## src/rtl/sparse_index_sched_pkg.sv

```systemverilog
// rtl/sparse_index_sched_pkg.sv - shared types and helpers for the sparse index scheduler
package sparse_pkg;

   localparam int SP_DATA_WIDTH  = 16;
   localparam int SP_INDEX_WIDTH = 4;

   // Bitmap and index types shared with the PE address generator
   typedef logic [SP_DATA_WIDTH-1:0]  sp_bmp_t;
   typedef logic [SP_INDEX_WIDTH-1:0] sp_idx_t;
   typedef logic [SP_INDEX_WIDTH:0]   sp_cnt_t;

   typedef enum logic [1:0] {
      ST_IDLE = 2'd0,
      ST_SCAN = 2'd1,
      ST_DONE = 2'd2
   } sp_state_t;

   // Ceiling log2, used at elaboration to validate index width against bitmap width
   function automatic int clog2(input int value);
      int r;
      int v;
      r = 0;
      v = value - 1;
      while (v > 0) begin
         r++;
         v = v >> 1;
      end
      return r;
   endfunction

endpackage

```

## src/rtl/sparse_index_sched_if.sv

```systemverilog
// rtl/sparse_index_sched_if.sv - bitmap-in / index-out handshake bundle
interface sparse_index_sched_if #(
   parameter int DATA_WIDTH  = 16,
   parameter int INDEX_WIDTH = 4
);
   logic                   flush;
   logic                   and_mode;
   logic                   bmp_valid;
   logic                   bmp_ready;
   logic [DATA_WIDTH-1:0]  act_bmp;
   logic [DATA_WIDTH-1:0]  wei_bmp;
   logic                   idx_valid;
   logic                   idx_ready;
   logic [INDEX_WIDTH-1:0] idx;
   logic                   idx_last;
   logic                   row_done;
   logic [INDEX_WIDTH:0]   row_nnz;

   // Row controller / consumer side
   modport master (
      output flush, and_mode, bmp_valid, act_bmp, wei_bmp, idx_ready,
      input  bmp_ready, idx_valid, idx, idx_last, row_done, row_nnz
   );

   // Scheduler side
   modport slave (
      input  flush, and_mode, bmp_valid, act_bmp, wei_bmp, idx_ready,
      output bmp_ready, idx_valid, idx, idx_last, row_done, row_nnz
   );
endinterface

```

## src/rtl/sparse_index_sched_lowest_one_enc.sv

```systemverilog
// rtl/sparse_index_sched_lowest_one_enc.sv - lowest-set-bit encoder with single-bit flag
module lowest_one_enc #(
   parameter int DATA_WIDTH  = 16,
   parameter int INDEX_WIDTH = 4
) (
   input  logic [DATA_WIDTH-1:0]  vec,
   output logic [INDEX_WIDTH-1:0] idx,
   output logic                   one_hot
);

   logic [DATA_WIDTH-1:0] iso;

   // Isolate lowest one (vec & -vec) and OR-encode its position; flag exactly one set bit
   always_comb begin
      iso     = vec & (~vec + {{(DATA_WIDTH-1){1'b0}}, 1'b1});
      idx     = '0;
      for (int i = 0; i < DATA_WIDTH; i++) begin
         if (iso[i]) begin
            idx = idx | INDEX_WIDTH'(i);
         end
      end
      one_hot = (vec != '0) && ((vec & (vec - {{(DATA_WIDTH-1){1'b0}}, 1'b1})) == '0);
   end

endmodule

```

## src/rtl/sparse_index_sched.sv

```systemverilog
// rtl/sparse_index_sched.sv - walks a sparsity bitmap row and emits nonzero positions
module sparse_index_sched
   import sparse_pkg::*;
#(
   parameter int DATA_WIDTH  = SP_DATA_WIDTH,
   parameter int INDEX_WIDTH = SP_INDEX_WIDTH
) (
   input  logic             clk,
   input  logic             reset,
   sparse_index_sched_if.slave bus
);

   if (INDEX_WIDTH < clog2(DATA_WIDTH)) begin : g_bad_width
      $error("INDEX_WIDTH too small for DATA_WIDTH");
   end

   sp_state_t              state_q, state_d;
   logic [DATA_WIDTH-1:0]  rem_q, rem_d;
   logic [INDEX_WIDTH:0]   nnz_q, nnz_d;

   logic                   bmp_ready_q, bmp_ready_d;
   logic                   idx_valid_q, idx_valid_d;
   logic [INDEX_WIDTH-1:0] idx_q, idx_d;
   logic                   idx_last_q, idx_last_d;
   logic                   row_done_q, row_done_d;
   logic [INDEX_WIDTH:0]   row_nnz_q, row_nnz_d;

   logic [DATA_WIDTH-1:0]  load_bmp;
   logic [INDEX_WIDTH-1:0] enc_idx;
   logic                   enc_one_hot;

   // Encoder looks at the next remainder so idx/idx_last can be registered
   lowest_one_enc #(
      .DATA_WIDTH  (DATA_WIDTH),
      .INDEX_WIDTH (INDEX_WIDTH)
   ) u_enc (
      .vec     (rem_d),
      .idx     (enc_idx),
      .one_hot (enc_one_hot)
   );

   // Next-state, remainder/count update and next-output decode
   always_comb begin
      state_d  = state_q;
      rem_d    = rem_q;
      nnz_d    = nnz_q;
      load_bmp = bus.and_mode ? (bus.act_bmp & bus.wei_bmp) : bus.act_bmp;

      case (state_q)
         ST_IDLE: begin
            if (bus.bmp_valid) begin
               rem_d   = load_bmp;
               nnz_d   = '0;
               state_d = (load_bmp != '0) ? ST_SCAN : ST_DONE;
            end
         end
         ST_SCAN: begin
            if (bus.idx_ready) begin
               // Clear the emitted bit in place; positions stay absolute
               rem_d = rem_q & (rem_q - {{(DATA_WIDTH-1){1'b0}}, 1'b1});
               nnz_d = nnz_q + 1'b1;
               if (idx_last_q) begin
                  state_d = ST_DONE;
               end
            end
         end
         ST_DONE: begin
            state_d = ST_IDLE;
         end
         default: begin
            state_d = ST_IDLE;
         end
      endcase

      // Abort wins over any handshake in the same cycle
      if (bus.flush) begin
         state_d = ST_IDLE;
         rem_d   = '0;
         nnz_d   = '0;
      end

      bmp_ready_d = (state_d == ST_IDLE);
      idx_valid_d = (state_d == ST_SCAN);
      idx_d       = (state_d == ST_SCAN) ? enc_idx : '0;
      idx_last_d  = (state_d == ST_SCAN) ? enc_one_hot : 1'b0;
      row_done_d  = (state_d == ST_DONE);
      row_nnz_d   = (state_d == ST_DONE) ? nnz_d : '0;
   end

   // FSM state, datapath and registered outputs
   always_ff @(posedge clk) begin
      if (reset) begin
         state_q     <= ST_IDLE;
         rem_q       <= '0;
         nnz_q       <= '0;
         bmp_ready_q <= 1'b1;
         idx_valid_q <= 1'b0;
         idx_q       <= '0;
         idx_last_q  <= 1'b0;
         row_done_q  <= 1'b0;
         row_nnz_q   <= '0;
      end else begin
         state_q     <= state_d;
         rem_q       <= rem_d;
         nnz_q       <= nnz_d;
         bmp_ready_q <= bmp_ready_d;
         idx_valid_q <= idx_valid_d;
         idx_q       <= idx_d;
         idx_last_q  <= idx_last_d;
         row_done_q  <= row_done_d;
         row_nnz_q   <= row_nnz_d;
      end
   end

   assign bus.bmp_ready = bmp_ready_q;
   assign bus.idx_valid = idx_valid_q;
   assign bus.idx       = idx_q;
   assign bus.idx_last  = idx_last_q;
   assign bus.row_done  = row_done_q;
   assign bus.row_nnz   = row_nnz_q;

endmodule

```

## src/flat_wrapper.sv

```systemverilog
// flat-port wrapper written by rule: the top's interface ports become plain ports
module sparse_index_sched_flat import sparse_pkg::*;
#(
   parameter int DATA_WIDTH  = SP_DATA_WIDTH,
   parameter int INDEX_WIDTH = SP_INDEX_WIDTH
)
  (clk, reset, bus_flush, bus_and_mode, bus_bmp_valid, bus_act_bmp, bus_wei_bmp, bus_idx_ready, bus_bmp_ready, bus_idx_valid, bus_idx, bus_idx_last, bus_row_done, bus_row_nnz);
  sparse_index_sched_if #(.DATA_WIDTH(DATA_WIDTH), .INDEX_WIDTH(INDEX_WIDTH)) bus_i ();
  input  logic clk;
  input  logic reset;
  input wire logic [$bits(bus_i.flush)-1:0] bus_flush;
  input wire logic [$bits(bus_i.and_mode)-1:0] bus_and_mode;
  input wire logic [$bits(bus_i.bmp_valid)-1:0] bus_bmp_valid;
  input wire logic [$bits(bus_i.act_bmp)-1:0] bus_act_bmp;
  input wire logic [$bits(bus_i.wei_bmp)-1:0] bus_wei_bmp;
  input wire logic [$bits(bus_i.idx_ready)-1:0] bus_idx_ready;
  output wire logic [$bits(bus_i.bmp_ready)-1:0] bus_bmp_ready;
  output wire logic [$bits(bus_i.idx_valid)-1:0] bus_idx_valid;
  output wire logic [$bits(bus_i.idx)-1:0] bus_idx;
  output wire logic [$bits(bus_i.idx_last)-1:0] bus_idx_last;
  output wire logic [$bits(bus_i.row_done)-1:0] bus_row_done;
  output wire logic [$bits(bus_i.row_nnz)-1:0] bus_row_nnz;
  assign bus_i.flush = bus_flush;
  assign bus_i.and_mode = bus_and_mode;
  assign bus_i.bmp_valid = bus_bmp_valid;
  assign bus_i.act_bmp = bus_act_bmp;
  assign bus_i.wei_bmp = bus_wei_bmp;
  assign bus_i.idx_ready = bus_idx_ready;
  assign bus_bmp_ready = bus_i.bmp_ready;
  assign bus_idx_valid = bus_i.idx_valid;
  assign bus_idx = bus_i.idx;
  assign bus_idx_last = bus_i.idx_last;
  assign bus_row_done = bus_i.row_done;
  assign bus_row_nnz = bus_i.row_nnz;
  sparse_index_sched #(.DATA_WIDTH(DATA_WIDTH), .INDEX_WIDTH(INDEX_WIDTH)) u_core (.clk(clk), .reset(reset), .bus(bus_i));
endmodule
```

## config.mk

```make
export PLATFORM = ihp-sg13g2
export DESIGN_NAME = sparse_index_sched_flat
export DESIGN_NICKNAME = d
export VERILOG_FILES = /design/src/rtl/sparse_index_sched_pkg.sv /design/src/rtl/sparse_index_sched_if.sv /design/src/rtl/sparse_index_sched_lowest_one_enc.sv /design/src/rtl/sparse_index_sched.sv /design/src/flat_wrapper.sv
export SDC_FILE = /design/constraint.sdc
export NUM_CORES = 1
export LEC_CHECK = 0
export ABC_CLOCK_PERIOD_IN_PS = 1900
export BUFFER_PORTS_ARGS = -buffer_cell sg13g2_buf_2
export CORE_MARGIN = 24
export CORE_UTILIZATION = 56
export CTS_CLUSTER_DIAMETER = 60
export DETAILED_ROUTE_END_ITERATION = 8
export PLACE_DENSITY = 0.82
export SLEW_MARGIN = 25
export SYNTH_ARGS = -nofsm -noshare
export SYNTH_HDL_FRONTEND = slang
export SYNTH_SLANG_ARGS = --single-unit
```

## constraint.sdc

```tcl
create_clock -name clk -period 1.9 [get_ports clk]
set_clock_uncertainty 0.1 [all_clocks]
set_input_delay 0.19 -clock clk [delete_from_list [all_inputs] [get_ports clk]]
set_output_delay 0.19 -clock clk [all_outputs]
set_load 0.1 [all_outputs]
```

* Word-level counts from Yosys, hierarchy flattened *
Cells that the tools add are included.

storage, ports and cells
  register bits after elaboration = 36
  bits of input ports = 38

operators by class
  add/sub/neg operators = 4
  equal/unequal tests = 3
  multiplexer cells = 30
  bitwise gates (word level) = 7
  reduce and logical (&&, ||, !) cells = 8

operator list
  operator                                                              count
  16-bit bitwise AND                                                    4
  16-bit 2-to-1 mux                                                     4
  4-bit 2-to-1 mux                                                      8
  16-bit one-hot mux with 2 select lines                                1
  16-bit nonzero test                                                   2
  16-bit by 1-bit subtractor with 16-bit output, second input constant  2
  16-bit by 1-bit adder with 16-bit output, second input constant       1
  16-bit logical NOT                                                    1
  16-bit NOT                                                            1
  5-bit 2-to-1 mux                                                      3
  2-bit 2-to-1 mux                                                      7
  3-bit 2-to-1 mux                                                      4
  5-bit one-hot mux with 2 select lines                                 1
  5-bit by 1-bit adder with 5-bit output, second input constant         1
  2-bit by 1-bit == test with 1-bit output, second input constant       2
  2-bit logical NOT                                                     2
  2-bit one-hot mux with 2 select lines                                 1
  2-bit OR reduction                                                    2
  2-bit == test, second input constant                                  1
  1-bit NOT                                                             2
  1-bit logical AND                                                     1
  1-bit 2-to-1 mux                                                      1

* Longest topological paths before layout *
Gate-level depths: netlist (run 1).

  depth after elaboration = 23
  mapped depth = 11
  gate-level depth less buffers = 10

* Modules after synthesis *
Synthesis (run 1) repeated with hierarchy kept, for this count alone.

second synthesis, totals
  cells, all modules = 302
  area, all modules = 4192.6 µm²

modules (own cells, without submodules)
  module              instances  cells each  area each (µm²)  seq. area each (µm²)
  sparse_index_sched  1          238         3588.4           1665.6
  lowest_one_enc      1          64          604.2            0.0

* Least setup slack after synthesis (run 1) *
OpenSTA, ideal clock, no wires.

  kind = flip-flop to flip-flop
  start point = register u_core.state_q[0]
  end point = register u_core.idx_last_q (netlist: u_core.bus.idx_last)
  arrival = 1831 ps
  data required time = 1661 ps
  slack = -169 ps
  stages on the path, launching flop included = 9
  buffers on the path = 0
  period minus slack after synthesis = 2069 ps
  path through = dfrbpq_1 -> nand2b_2 -> or4_1 -> a221oi_1 -> and4_1 -> a21oi_2 -> nor2_2 -> mux2_2 -> a221oi_1

on the way
  word-level cells in the longest chain between the ends = 7
  elaborated cells between the ends (all ways) = 17
  those cells by class = add/sub: 1; eq/ne: 2; mux: 7; bitwise: 2; reduce/logical: 5

ends and longest elaborated chain
  item                                                                                      RTL line                                                           text
  start: declaration                                                                        sparse_index_sched.sv:17                                           sp_state_t state_q, state_d;
  start signal: assignment                                                                  sparse_index_sched.sv:103                                          state_q <= state_d;
  2-bit by 1-bit == test with 1-bit output, or another cell as far along                    sparse_index_sched.sv:49                                           case (state_q)
  16-bit one-hot mux with 2 select lines / 2-bit 2-to-1 mux (equally long branches)         sparse_index_sched.sv:49, sparse_index_sched.sv:58
  16-bit 2-to-1 mux / 2-bit one-hot mux with 2 select lines (equally long branches)         sparse_index_sched.sv:76, sparse_index_sched.sv:49
  16-bit by 1-bit subtractor with 16-bit output / 2-bit 2-to-1 mux (equally long branches)  sparse_index_sched_lowest_one_enc.sv:22, sparse_index_sched.sv:76
  16-bit bitwise AND / 2-bit by 1-bit == test with 1-bit output (equally long branches)     sparse_index_sched_lowest_one_enc.sv:22, sparse_index_sched.sv:85
  16-bit logical NOT / 1-bit NOT (equally long branches)                                    --
  1-bit logical AND / 2-bit OR reduction (equally long branches)                            --
  end signal: assignment                                                                    sparse_index_sched.sv:109                                          idx_last_q <= idx_last_d;
  end: declaration                                                                          sparse_index_sched.sv:24                                           logic idx_last_q, idx_last_d;

Parallel ways exist; a longest one is shown, timed or not.
A chain may end at the register's enable or synchronous reset.

* Final worst setup path (run 1) *
  start point = register u_core.rem_q[3]
  end point = register u_core.idx_last_q (netlist: u_core.bus.idx_last)

on the way
  word-level cells in the longest chain between the ends = 9
  elaborated cells between the ends (all ways) = 11
  those cells by class = add/sub: 2; mux: 4; bitwise: 2; reduce/logical: 3

ends and longest elaborated chain
  item                                           RTL line                                 text
  start: declaration                             sparse_index_sched.sv:18                 logic [DATA_WIDTH-1:0] rem_q, rem_d;
  start signal: assignment                       sparse_index_sched.sv:104                rem_q <= rem_d;
  16-bit by 1-bit subtractor with 16-bit output  sparse_index_sched.sv:60                 rem_d = rem_q & (rem_q - {{(DATA_WIDTH-1){1'b0}}, 1'b1});
  16-bit bitwise AND                             sparse_index_sched.sv:60
  16-bit 2-to-1 mux                              sparse_index_sched.sv:58                 if (bus.idx_ready) begin
  16-bit one-hot mux with 2 select lines *       sparse_index_sched.sv:49
  16-bit 2-to-1 mux *                            sparse_index_sched.sv:76                 if (bus.flush) begin
  16-bit by 1-bit subtractor with 16-bit output  sparse_index_sched_lowest_one_enc.sv:22  one_hot = (vec != '0) && ((vec & (vec - {{(DATA_WIDTH-1){1'b0}}, 1'b1})) == '0);
  16-bit bitwise AND                             sparse_index_sched_lowest_one_enc.sv:22
  16-bit logical NOT                             sparse_index_sched_lowest_one_enc.sv:22
  1-bit logical AND *                            sparse_index_sched_lowest_one_enc.sv:22

Mark *: on every way between the ends. The rest lies on a longest branch, timed or not.

==> impl_metrics.ini, run 1 <==
[floorplanning]
dieHeight_um = 135
start_util_pct = 58.8
io_pins = 51
coreArea_um2 = 7220
die_width_um = 135
die_area_um2 = 18200
rows = 22
tap_cells = 0

[critical_path]
r2r_cells = 10
startpoint = u_core.rem_q[3]
rrSetupSlack_ns = 0.09
crit_type = flip-flop to flip-flop
required_ns = 1.89
worstPathMaxFanout = 6
critPathArrivalTime_ns = 1.79
r2r_end = u_core.bus.idx_last
reg2reg_from = u_core.rem_q[3]
startpoint_type = flip-flop
critPathCaptureType = flip-flop
crit_path_end = u_core.bus.idx_last

[global_routing]
grtUsagemetal3_pct = 13.3
grt_pass1_vias = 2602
antenna_found_initial = 0
grt_busiest_layer = Metal2
grt_max_degree = 9
grt_pass1_wl_um = 15700
metal2_usage_pct = 17.6
grt_util_all_layers_pct = 7.61
grt_use_metal4_pct = 0
gr-total-overflow = 0

[timing]
period_minus_slack_ns = 1.81
fmaxAchievable_ghz = 0.554
hold_viol_final = 0
final_max_slew_viol_count = 0
min_period_over_period_pct = 95.1
max_slew.worst_pin.slew_ns = 0.312
finalSetupViolations = 0
relSlewSlack_pct = 87.5
drv_fanout = 0

[layout]
nets = 475
syn2layout_area_growth_pct = 27.3
drive_gt1_share_pct = 18.8
stdcell_count = 441
fillerInstances = 355
fin_util_pct = 74.8
stdcell_area_um2 = 5410
antenna_cells = 0

[route]
via_per_inst = 5.95
vias = 2623
drt_iter0_markers = 237
drt_wl_total_um = 10300
drtPass1Iterations = 4
drc = 0
route.antenna.remaining_nets = 0
post_drt_wl_per_cell_um = 23.5

[clock_network]
cts_tree = done
clock-sinks = 34
cts_buffers = 9
clkSlewWorstSetupHoldPaths_ns = 0.04
worstSkewPairLatency_ns = 0.22
htreeDepth = 3
cts_buffer_depth = 2
root_buffer = buf_4

[synth]
netlist_instances = 306
post_synth_num_cell_types = 35
synth_ff_type = dfrbpq_1
netlist_area_um2 = 4250
synth.ff_latch_count = 34
yosysWarningCount = 1
seq_area_frac_synth_pct = 39.2
avgSynthCellArea_um2 = 13.9

[place]
place_area_um2 = 5070
placedCellCount = 407
portBuffers = 50
gp_congestion = 0.562
place_hpwl_um = 8270

[flow_run]
maxCapViolCount = 0

[power]
power_leakage_nw = 140
pwr_density_cell_nw_per_um2 = 306
max-vdd-ir-drop_v = 0.00267

[worst_hold_path]
hp-class = input port to flip-flop

[run_status]
status = finished clean
[cell type report]
| class | instances | area, µm² | share of cell area [%] |
|---|---|---|---|
| clock buffers | 9 | 131 | 2.42 |
| tie cells | 34 | 247 | 4.57 |
| flip-flops and latches | 34 | 1670 | 30.9 |
| inverters | 16 | 87.1 | 1.61 |
| multi-input cells | 243 | 2420 | 44.7 |
| clock inverters | 6 | 32.7 | 0.604 |
| repair buffers | 99 | 820 | 15.2 |
[how the worst min path moves through the flow]
stage               startpoint  depth (start not counted)               to  slack [ns]
6_report                 reset                          3  u_core.nnz_q[0]        0.11
5_1_grt                  reset                          3  u_core.nnz_q[0]        0.09
4_1_cts                  reset                          3  u_core.nnz_q[0]        0.09
3_5_place_dp   u_core.nnz_q[4]                          2  u_core.nnz_q[4]        0.25
3_3_place_gp   u_core.nnz_q[4]                          2  u_core.nnz_q[4]        0.24
2_1_floorplan  u_core.nnz_q[4]                          2  u_core.nnz_q[4]        0.23
[logic make-up (layout without fill, tap and decap cells)]
group	after synthesis	in the layout	share of synthesized area [%]
simple gates	159	159	35.5
compound gates	77	77	18.4
flops	34	34	39.2
buf+inv	28	130	4.19
xor+xnor	5	5	1.71
mux	2	2	0.897
other cells	1	34	0.171
[critical path: stages, from the launching register on]
cell and delay [ns]:
dfrbpq_1 0.21, nor4_2 0.17, nor2b_2 0.20, buf_1 0.11
a21oi_1 0.08, o21ai_1 0.16, nand4_1 0.14, buf_2 0.12
nor2_2 0.07, mux2_2 0.19, a221oi_1 0.11
[cells in the mapped netlist (2+ instances only)]
cell	count	share of area [%]
a21o_1	5	1.5
a21oi_1	22	4.7
a221oi_1	6	2.1
a22oi_1	14	3.6
and2_1	6	1.3
and3_1	8	2.4
and4_1	7	2.4
buf_1	10	1.7
buf_2	2	0.43
dfrbpq_1	34	39
inv_1	16	2.1
nand2_1	15	2.6
nand2b_1	13	2.8
nand3_1	7	1.5
nand4_1	10	2.6
nor2_1	40	6.8
nor2_2	3	0.77
nor2b_1	11	2.3
nor2b_2	2	0.60
nor3_1	13	2.8
nor4_1	10	2.6
nor4_2	2	1.0
o21ai_1	29	6.2
or2_1	5	1.1
or2_2	3	0.77
xor2_1	4	1.4
[cell usage in the layout (no fill, tap or decap), drive strengths merged]
cell    synthesis  layout
a21o            5       5
a21oi          23      23
a221oi          6       6
a22oi          14      14
and2            6       6
and3            8       8
and4            7       7
buf            12     108
dfrbpq         34      34
inv            16      22
mux2            2       2
nand2          16      16
nand2b         14      14
nand3           7       7
nand3b          1       1
nand4          10      10
nor2           43      43
nor2b          13      13
nor3           13      13
nor4           12      12
o21ai          29      29
or2             8       8
or4             1       1
tiehi           1      34
xnor2           1       1
xor2            4       4
[sequential cells by signal, summed over array words and instances, names as in the netlist]
register	cells
u_core.bus.idx	4
u_core.bus.idx_last	1
u_core.bus.row_nnz	5
u_core.bus.bmp_ready	1
u_core.state_q	2
u_core.rem_q	16
u_core.nnz_q	5
[report_power, final]
group / total [W] / switching [W] / internal, W
registers: 0.000995 / 0.00000873 / 0.000987
logic: 0.000293 / 0.000180 / 0.000114
clock network: 0.000363 / 0.000180 / 0.000183
total: 0.00165 / 0.000368 / 0.00128
[routing by layer]
layer,wire length [µm],vias up
Metal4,554,0
Metal5,0,-
Metal3,5010,99
Metal1,-,1357
Metal2,4780,1167
[timing repair]
action | 4_1_cts | 5_1_grt
setup buffers | 0 | 19
endpoints found under the hold margin | 0 | 0
resized for setup | 0 | 5
hold buffers | 0 | 0
endpoints found under the setup margin | 0 | 5
[stage by stage]
step / hold WS (ns) / TNS, ns / worst slack, ns / total power (W)
6_report: 0.108 / 0 / 0.0935 / 0.00165
5_1_grt: 0.0929 / -0.0128 / -0.0128 / 0.00172
4_1_cts: 0.0920 / 0 / 0.0168 / 0.00164
3_5_place_dp: 0.249 / 0 / 0.0430 / 0.00128
3_3_place_gp: 0.243 / 0 / 0.0694 / 0.00127
2_1_floorplan: 0.228 / 0 / 0.00134 / 0.00118
Power figures use the tool's default switching activity.
==> run 2, diff against run 1 <==
--- a/config.mk
+++ b/config.mk
@@ -6,12 +6,12 @@
 export NUM_CORES = 1
 export LEC_CHECK = 0
 export ABC_CLOCK_PERIOD_IN_PS = 1900
-export BUFFER_PORTS_ARGS = -buffer_cell sg13g2_buf_2
+export CORE_ASPECT_RATIO = 2
 export CORE_MARGIN = 24
-export CORE_UTILIZATION = 56
+export CORE_UTILIZATION = 45
 export CTS_CLUSTER_DIAMETER = 60
 export DETAILED_ROUTE_END_ITERATION = 8
-export PLACE_DENSITY = 0.82
+export DONT_BUFFER_PORTS = 1
 export SLEW_MARGIN = 25
 export SYNTH_ARGS = -nofsm -noshare
 export SYNTH_HDL_FRONTEND = slang
==> impl_metrics.ini, run 2 (synthesized netlist as in run 1, its figures left out) <==
[clock_network]
worstSkewPairLatency_ns = 0.23
cts_buffers = 9
clkSlewWorstSetupHoldPaths_ns = 0.05
htreeDepth = 3
clock-sinks = 34
root_buffer = buf_4
cts_tree = done
cts_buffer_depth = 2

[global_routing]
antenna_found_initial = 0
grt_util_all_layers_pct = 7.21
grt_pass1_vias = 2380
grt_max_degree = 19
gr-total-overflow = 0
grt_pass1_wl_um = 16600

[floorplanning]
start_util_pct = 46.8
coreArea_um2 = 9080
die_width_um = 117
rows = 35
io_pins = 51
die_area_um2 = 21600
tap_cells = 0
dieHeight_um = 185

[timing]
max_slew.worst_pin.slew_ns = 0.441
min_period_over_period_pct = 93.8
relSlewSlack_pct = 82.4
finalSetupViolations = 0
hold_viol_final = 0
final_max_slew_viol_count = 0
drv_fanout = 0
setup_ws_ns = 0.117
fmaxAchievable_ghz = 0.561
period_minus_slack_ns = 1.78
hold_ws_ns = 0.00158

[place]
post-place-ws_ns = 0.0387
place_hpwl_um = 9090
gp_congestion = 0.564
portBuffers = 0

[layout]
fillerInstances = 574
nets = 420
final_common_cell = nor2_1
layout_common_cells = nor2_1, buf_1, tiehi
largest_reg_flops = 16
antenna_cells = 0
top_register = u_core.rem_q
drive_gt1_share_pct = 8.55
fin_util_pct = 54.3
syn2layout_area_growth_pct = 16.1

[critical_path]
worstPathMaxFanout = 7
critPathArrivalTime_ns = 1.78
critPathCaptureType = flip-flop
cp.depth = 9
max_stage_delay_ns = 0.21
startpoint_type = flip-flop
crit_type = flip-flop to flip-flop
slowest_stage = dfrbpq_2
crit_family = simple AND/OR/NAND/NOR gates
path_buf_inv = 1
required_ns = 1.90
r2r_cells = 9
crit_chain = nand2b_2 > nor4_2 > buf_2 > nand4_1 > a22oi_1 > nand2_1 > or2_1 > mux2_2 > a221oi_1

[route]
drt_iter0_markers = 195
post_drt_wl_per_cell_um = 28.7
via_per_inst = 6.45
drc = 0
route.antenna.remaining_nets = 0
vias = 2488
drtPass1Iterations = 4
drt_wl_total_um = 11100
wl_metal4_um = 1040
wirelength_metal2_um = 5770
wl_metal3_um = 4270

[power]
max-vdd-ir-drop_v = 0.00747
pwr_density_cell_nw_per_um2 = 328
power_leakage_nw = 269

[run_status]
status = finished clean

[flow_run]
maxCapViolCount = 0

[worst_hold_path]
hp-class = input port to flip-flop
hold_depth = 2
[run 2: timing repair]
action / in CTS / in global routing
hold endpoints to repair: 6 / 0
endpoints found under the setup margin: 0 / 4
hold buffers: 2 / 0
gates resized for setup: 0 / 5
setup buffers: 0 / 13
[run 2: worst paths after layout]
check | startpoint | end | slack (ns)
min reg2reg | u_core.nnz_q[4] | u_core.nnz_q[4] | 0.26
min | bus_flush | u_core.bus.idx[0] | 0.002
max | u_core.state_q[1] | u_core.bus.idx_last | 0.12
max reg2reg | u_core.state_q[1] | u_core.bus.idx_last | 0.12
[run 2: final cells by class]
class | count | area, µm² | area share (%)
multi-input combinational | 243 | 2410 | 48.9
timing repair buffer | 44 | 354 | 7.17
clock inverter | 6 | 32.7 | 0.662
clock buffer | 9 | 131 | 2.65
sequential | 34 | 1670 | 33.8
tie | 34 | 247 | 5.00
inverter | 16 | 87.1 | 1.77
[run 2: where the power goes]
group	switching, W	internal [W]
combinational	0.000140	0.0000918
sequential	0.0000268	0.000986
clock	0.000189	0.000183
[run 2: metal layers]
layer	GRT usage, %	share of wire (%)
Metal5	0	0.081
Metal2	19.9	52
Metal4	0.376	9.3
Metal3	9.94	39
[run 2: per-stage QoR]
stage	power, W	TNS [ns]	std cells	instance area (µm²)
after floorplan	0.00118	0	339	4490
after global placement	0.00123	0	356	4610
after detailed placement	0.00123	0	356	4610
after CTS	0.00161	0	373	4810
after global routing	0.00168	-0.00699	386	4930
final	0.00162	0	386	4930
==> run 3, diff against run 2 <==
--- a/config.mk
+++ b/config.mk
@@ -7,7 +7,7 @@
 export LEC_CHECK = 0
 export ABC_CLOCK_PERIOD_IN_PS = 1900
 export CORE_ASPECT_RATIO = 2
-export CORE_MARGIN = 24
+export CORE_MARGIN = 22
 export CORE_UTILIZATION = 45
 export CTS_CLUSTER_DIAMETER = 60
 export DETAILED_ROUTE_END_ITERATION = 8
@@ -15,4 +15,5 @@
 export SLEW_MARGIN = 25
 export SYNTH_ARGS = -nofsm -noshare
 export SYNTH_HDL_FRONTEND = slang
+export SYNTH_HIERARCHICAL = 1
 export SYNTH_SLANG_ARGS = --single-unit
==> impl_metrics.ini, run 3 <==
[timing]
max_slew.worst_pin.slew_ns = 0.438
fmaxAchievable_ghz = 0.511
finalSetupViolations = 1
min_period_over_period_pct = 103
rsz0062_at_grt = yes
setup_ws_ns = -0.0560
drv_fanout = 0
hold_ws_ns = 0.0163
relSlewSlack_pct = 82.5
hold_viol_final = 0
period_minus_slack_ns = 1.96
final_max_slew_viol_count = 0

[power]
power_switching_share_pct = 21.5
share_comb_of_total_power_pct = 15.5
max-vdd-ir-drop_v = 0.00197
pwr_density_cell_nw_per_um2 = 327
seqPwrFrac_pct = 62.3
power_leakage_nw = 267
switching_power_w = 0.000350
pwr-share-clk_pct = 22.2
power.internal_w = 0.00127

[place]
placedCellCount = 368
gp_congestion = 0.475
portBuffers = 0
place_hpwl_um = 8730

[floorplanning]
io_pins = 51
rows = 35
dieHeight_um = 181
tap_cells = 0
start_util_pct = 46.5
die_width_um = 112
die_area_um2 = 20300
coreArea_um2 = 9020

[layout]
antenna_cells = 0
top_register = u_core/rem_q
fillerInstances = 542
drive_gt1_share_pct = 8.44
stdcell_count = 391
multi_input_area_um2 = 2310
seqCellArea_um2 = 1670
largest_reg_flops = 16
nets = 425
final_common_cell = buf_1
syn2layout_area_growth_pct = 18.5
layout_common_cells = buf_1, o21ai_1, tiehi

[route]
route.antenna.remaining_nets = 0
drt_iter0_markers = 179
post_drt_wl_per_cell_um = 27.0
vias = 2490
drtPass1Iterations = 4
drc = 0
drt_wl_total_um = 10600
via_per_inst = 6.37

[synth]
synth_area_leader_cell = dfrbpq_1
synth.ff_latch_count = 34
synth_top_area_share_pct = 39.7
netlist_instances = 302
post_synth_num_cell_types = 32
synth_most_common_cell = o21ai_1
synthTopCellsByArea = dfrbpq_1, o21ai_1, nor2_1
ys_top_cells_by_count = o21ai_1, dfrbpq_1, nor2_1
synth_ff_type = dfrbpq_1
avgSynthCellArea_um2 = 13.9
seq_area_frac_synth_pct = 39.7
netlist_area_um2 = 4190
yosysWarningCount = 5

[clock_network]
root_buffer = buf_4
worstSkewPairLatency_ns = 0.23
clock-sinks = 34
clkSlewWorstSetupHoldPaths_ns = 0.04
cts_buffer_depth = 2
cts_tree = done
htreeDepth = 3
cts_buffers = 9

[global_routing]
grt_busiest_layer = Metal2
gr-total-overflow = 0
grt_util_all_layers_pct = 7.47
grt_pass1_vias = 2250
grt_use_metal4_pct = 1.49
metal2_usage_pct = 23.2
grtUsagemetal3_pct = 7.24
grt_pass1_wl_um = 16000
antenna_found_initial = 0
grt_max_degree = 20

[run_status]
status = finished with violations
violations = setup timing

[critical_path]
critPathCaptureType = flip-flop
crit_type = flip-flop to flip-flop
reg2reg_from = u_core/rem_q[3]
crit_path_end = u_core/bus.idx_last
startpoint_type = flip-flop
startpoint = u_core/rem_q[3]
r2r_cells = 12
worstPathMaxFanout = 4
critPathArrivalTime_ns = 1.96
required_ns = 1.90
r2r_end = u_core/bus.idx_last
rrSetupSlack_ns = -0.06

[worst_hold_path]
hp-class = input port to flip-flop

[flow_run]
maxCapViolCount = 0
-- run 3: cell types whose count changed in the layout (fill, tap and decap cells not counted), sizes merged, moves of 5 or more --
cell    previous run  this run
and2               6        16
and3               8         0
and4               7         1
buf               51        56
inv               22        33
nand2             16        11
nand2b            14         8
nand3              7        13
nor2              43        30
o21ai             29        37
or3                0         5
-- run 3: cell type report --
| class | count | area share, % |
|---|---|---|
| tie cells | 34 | 4.97 |
| flip-flops and latches | 34 | 33.6 |
| multi-input cells | 230 | 46.4 |
| repair buffers | 51 | 8.73 |
| inverters | 27 | 2.96 |
| clock inverters | 6 | 0.657 |
| clock buffers | 9 | 2.63 |
-- run 3: repair_timing --
| action | in CTS | in global routing |
|---|---|---|
| setup buffers | 0 | 3 |
| endpoints found under the setup margin | 1 | 4 |
| endpoints found under the hold margin | 10 | 1 |
| gates resized for setup | 0 | 8 |
| gates cloned | 0 | 0 |
| hold buffers | 3 | 1 |
| pin swaps | 3 | 6 |
-- run 3: routing by layer --
| layer | vias up | wire (µm) |
|---|---|---|
| Metal3 | 151 | 2970 |
| Metal2 | 1101 | 6200 |
| Metal1 | 1238 | - |
| Metal4 | 0 | 1380 |
| Metal5 | - | 0 |
-- run 3: cell families (layout without fill, tap and decap cells) --
family,after synthesis,count (layout),synth area share [%]
xor+xnor,2,2,0.692
mux,4,4,1.73
flops,34,34,39.7
simple gates,146,146,33.4
buf+inv,37,93,5.89
other cells,1,34,0.173
compound gates,78,78,18.4
-- run 3: worst min-delay path by stage --
stage                  startpoint                     to  slack (ns)  depth (start not counted)
finish                  bus_flush        u_core/rem_q[9]        0.02                          2
global route            bus_flush       u_core/rem_q[10]        0.02                          2
CTS                         reset        u_core/rem_q[9]       0.004                          2
detailed placement          reset       u_core/rem_q[12]        0.15                          1
global placement            reset       u_core/rem_q[12]        0.15                          1
floorplan           bus_idx_ready  u_core/bus.row_nnz[0]        0.18                          1
-- run 3: power by group through the flow --
stage,combinational (W),clock [W],sequential [W]
floorplan,0.000168,0,0.00103
finish,0.000252,0.000361,0.00101
global route,0.000282,0.000394,0.00101
global placement,0.000233,0,0.00102
CTS,0.000243,0.000369,0.00101
detailed placement,0.000235,0,0.00102
-- run 3: stage by stage --
stage	worst slack, ns	cell area (µm²)	total power (W)	utilization, %	TNS, ns
CTS	-0.0385	4900	0.00162	54.3	-0.0385
detailed placement	-0.0318	4680	0.00126	52.0	-0.0318
floorplan	-0.0964	4450	0.00120	-	-0.0964
global route	-0.198	4970	0.00169	55.1	-0.360
global placement	0.0120	4680	0.00126	52.0	0
finish	-0.0560	4970	0.00162	55.1	-0.0560
-- run 3: critical path, stage by stage, from the launching register on --
cell      delay [ns]
dfrbpq_1        0.18
or4_1           0.24
nor3_2          0.11
nor2_1          0.06
a21o_1          0.14
nor2b_2         0.10
nor4_2          0.23
nand3_1         0.17
nor2_1          0.13
nand3_1         0.10
a221oi_1        0.16
inv_1           0.05
a21oi_1         0.06
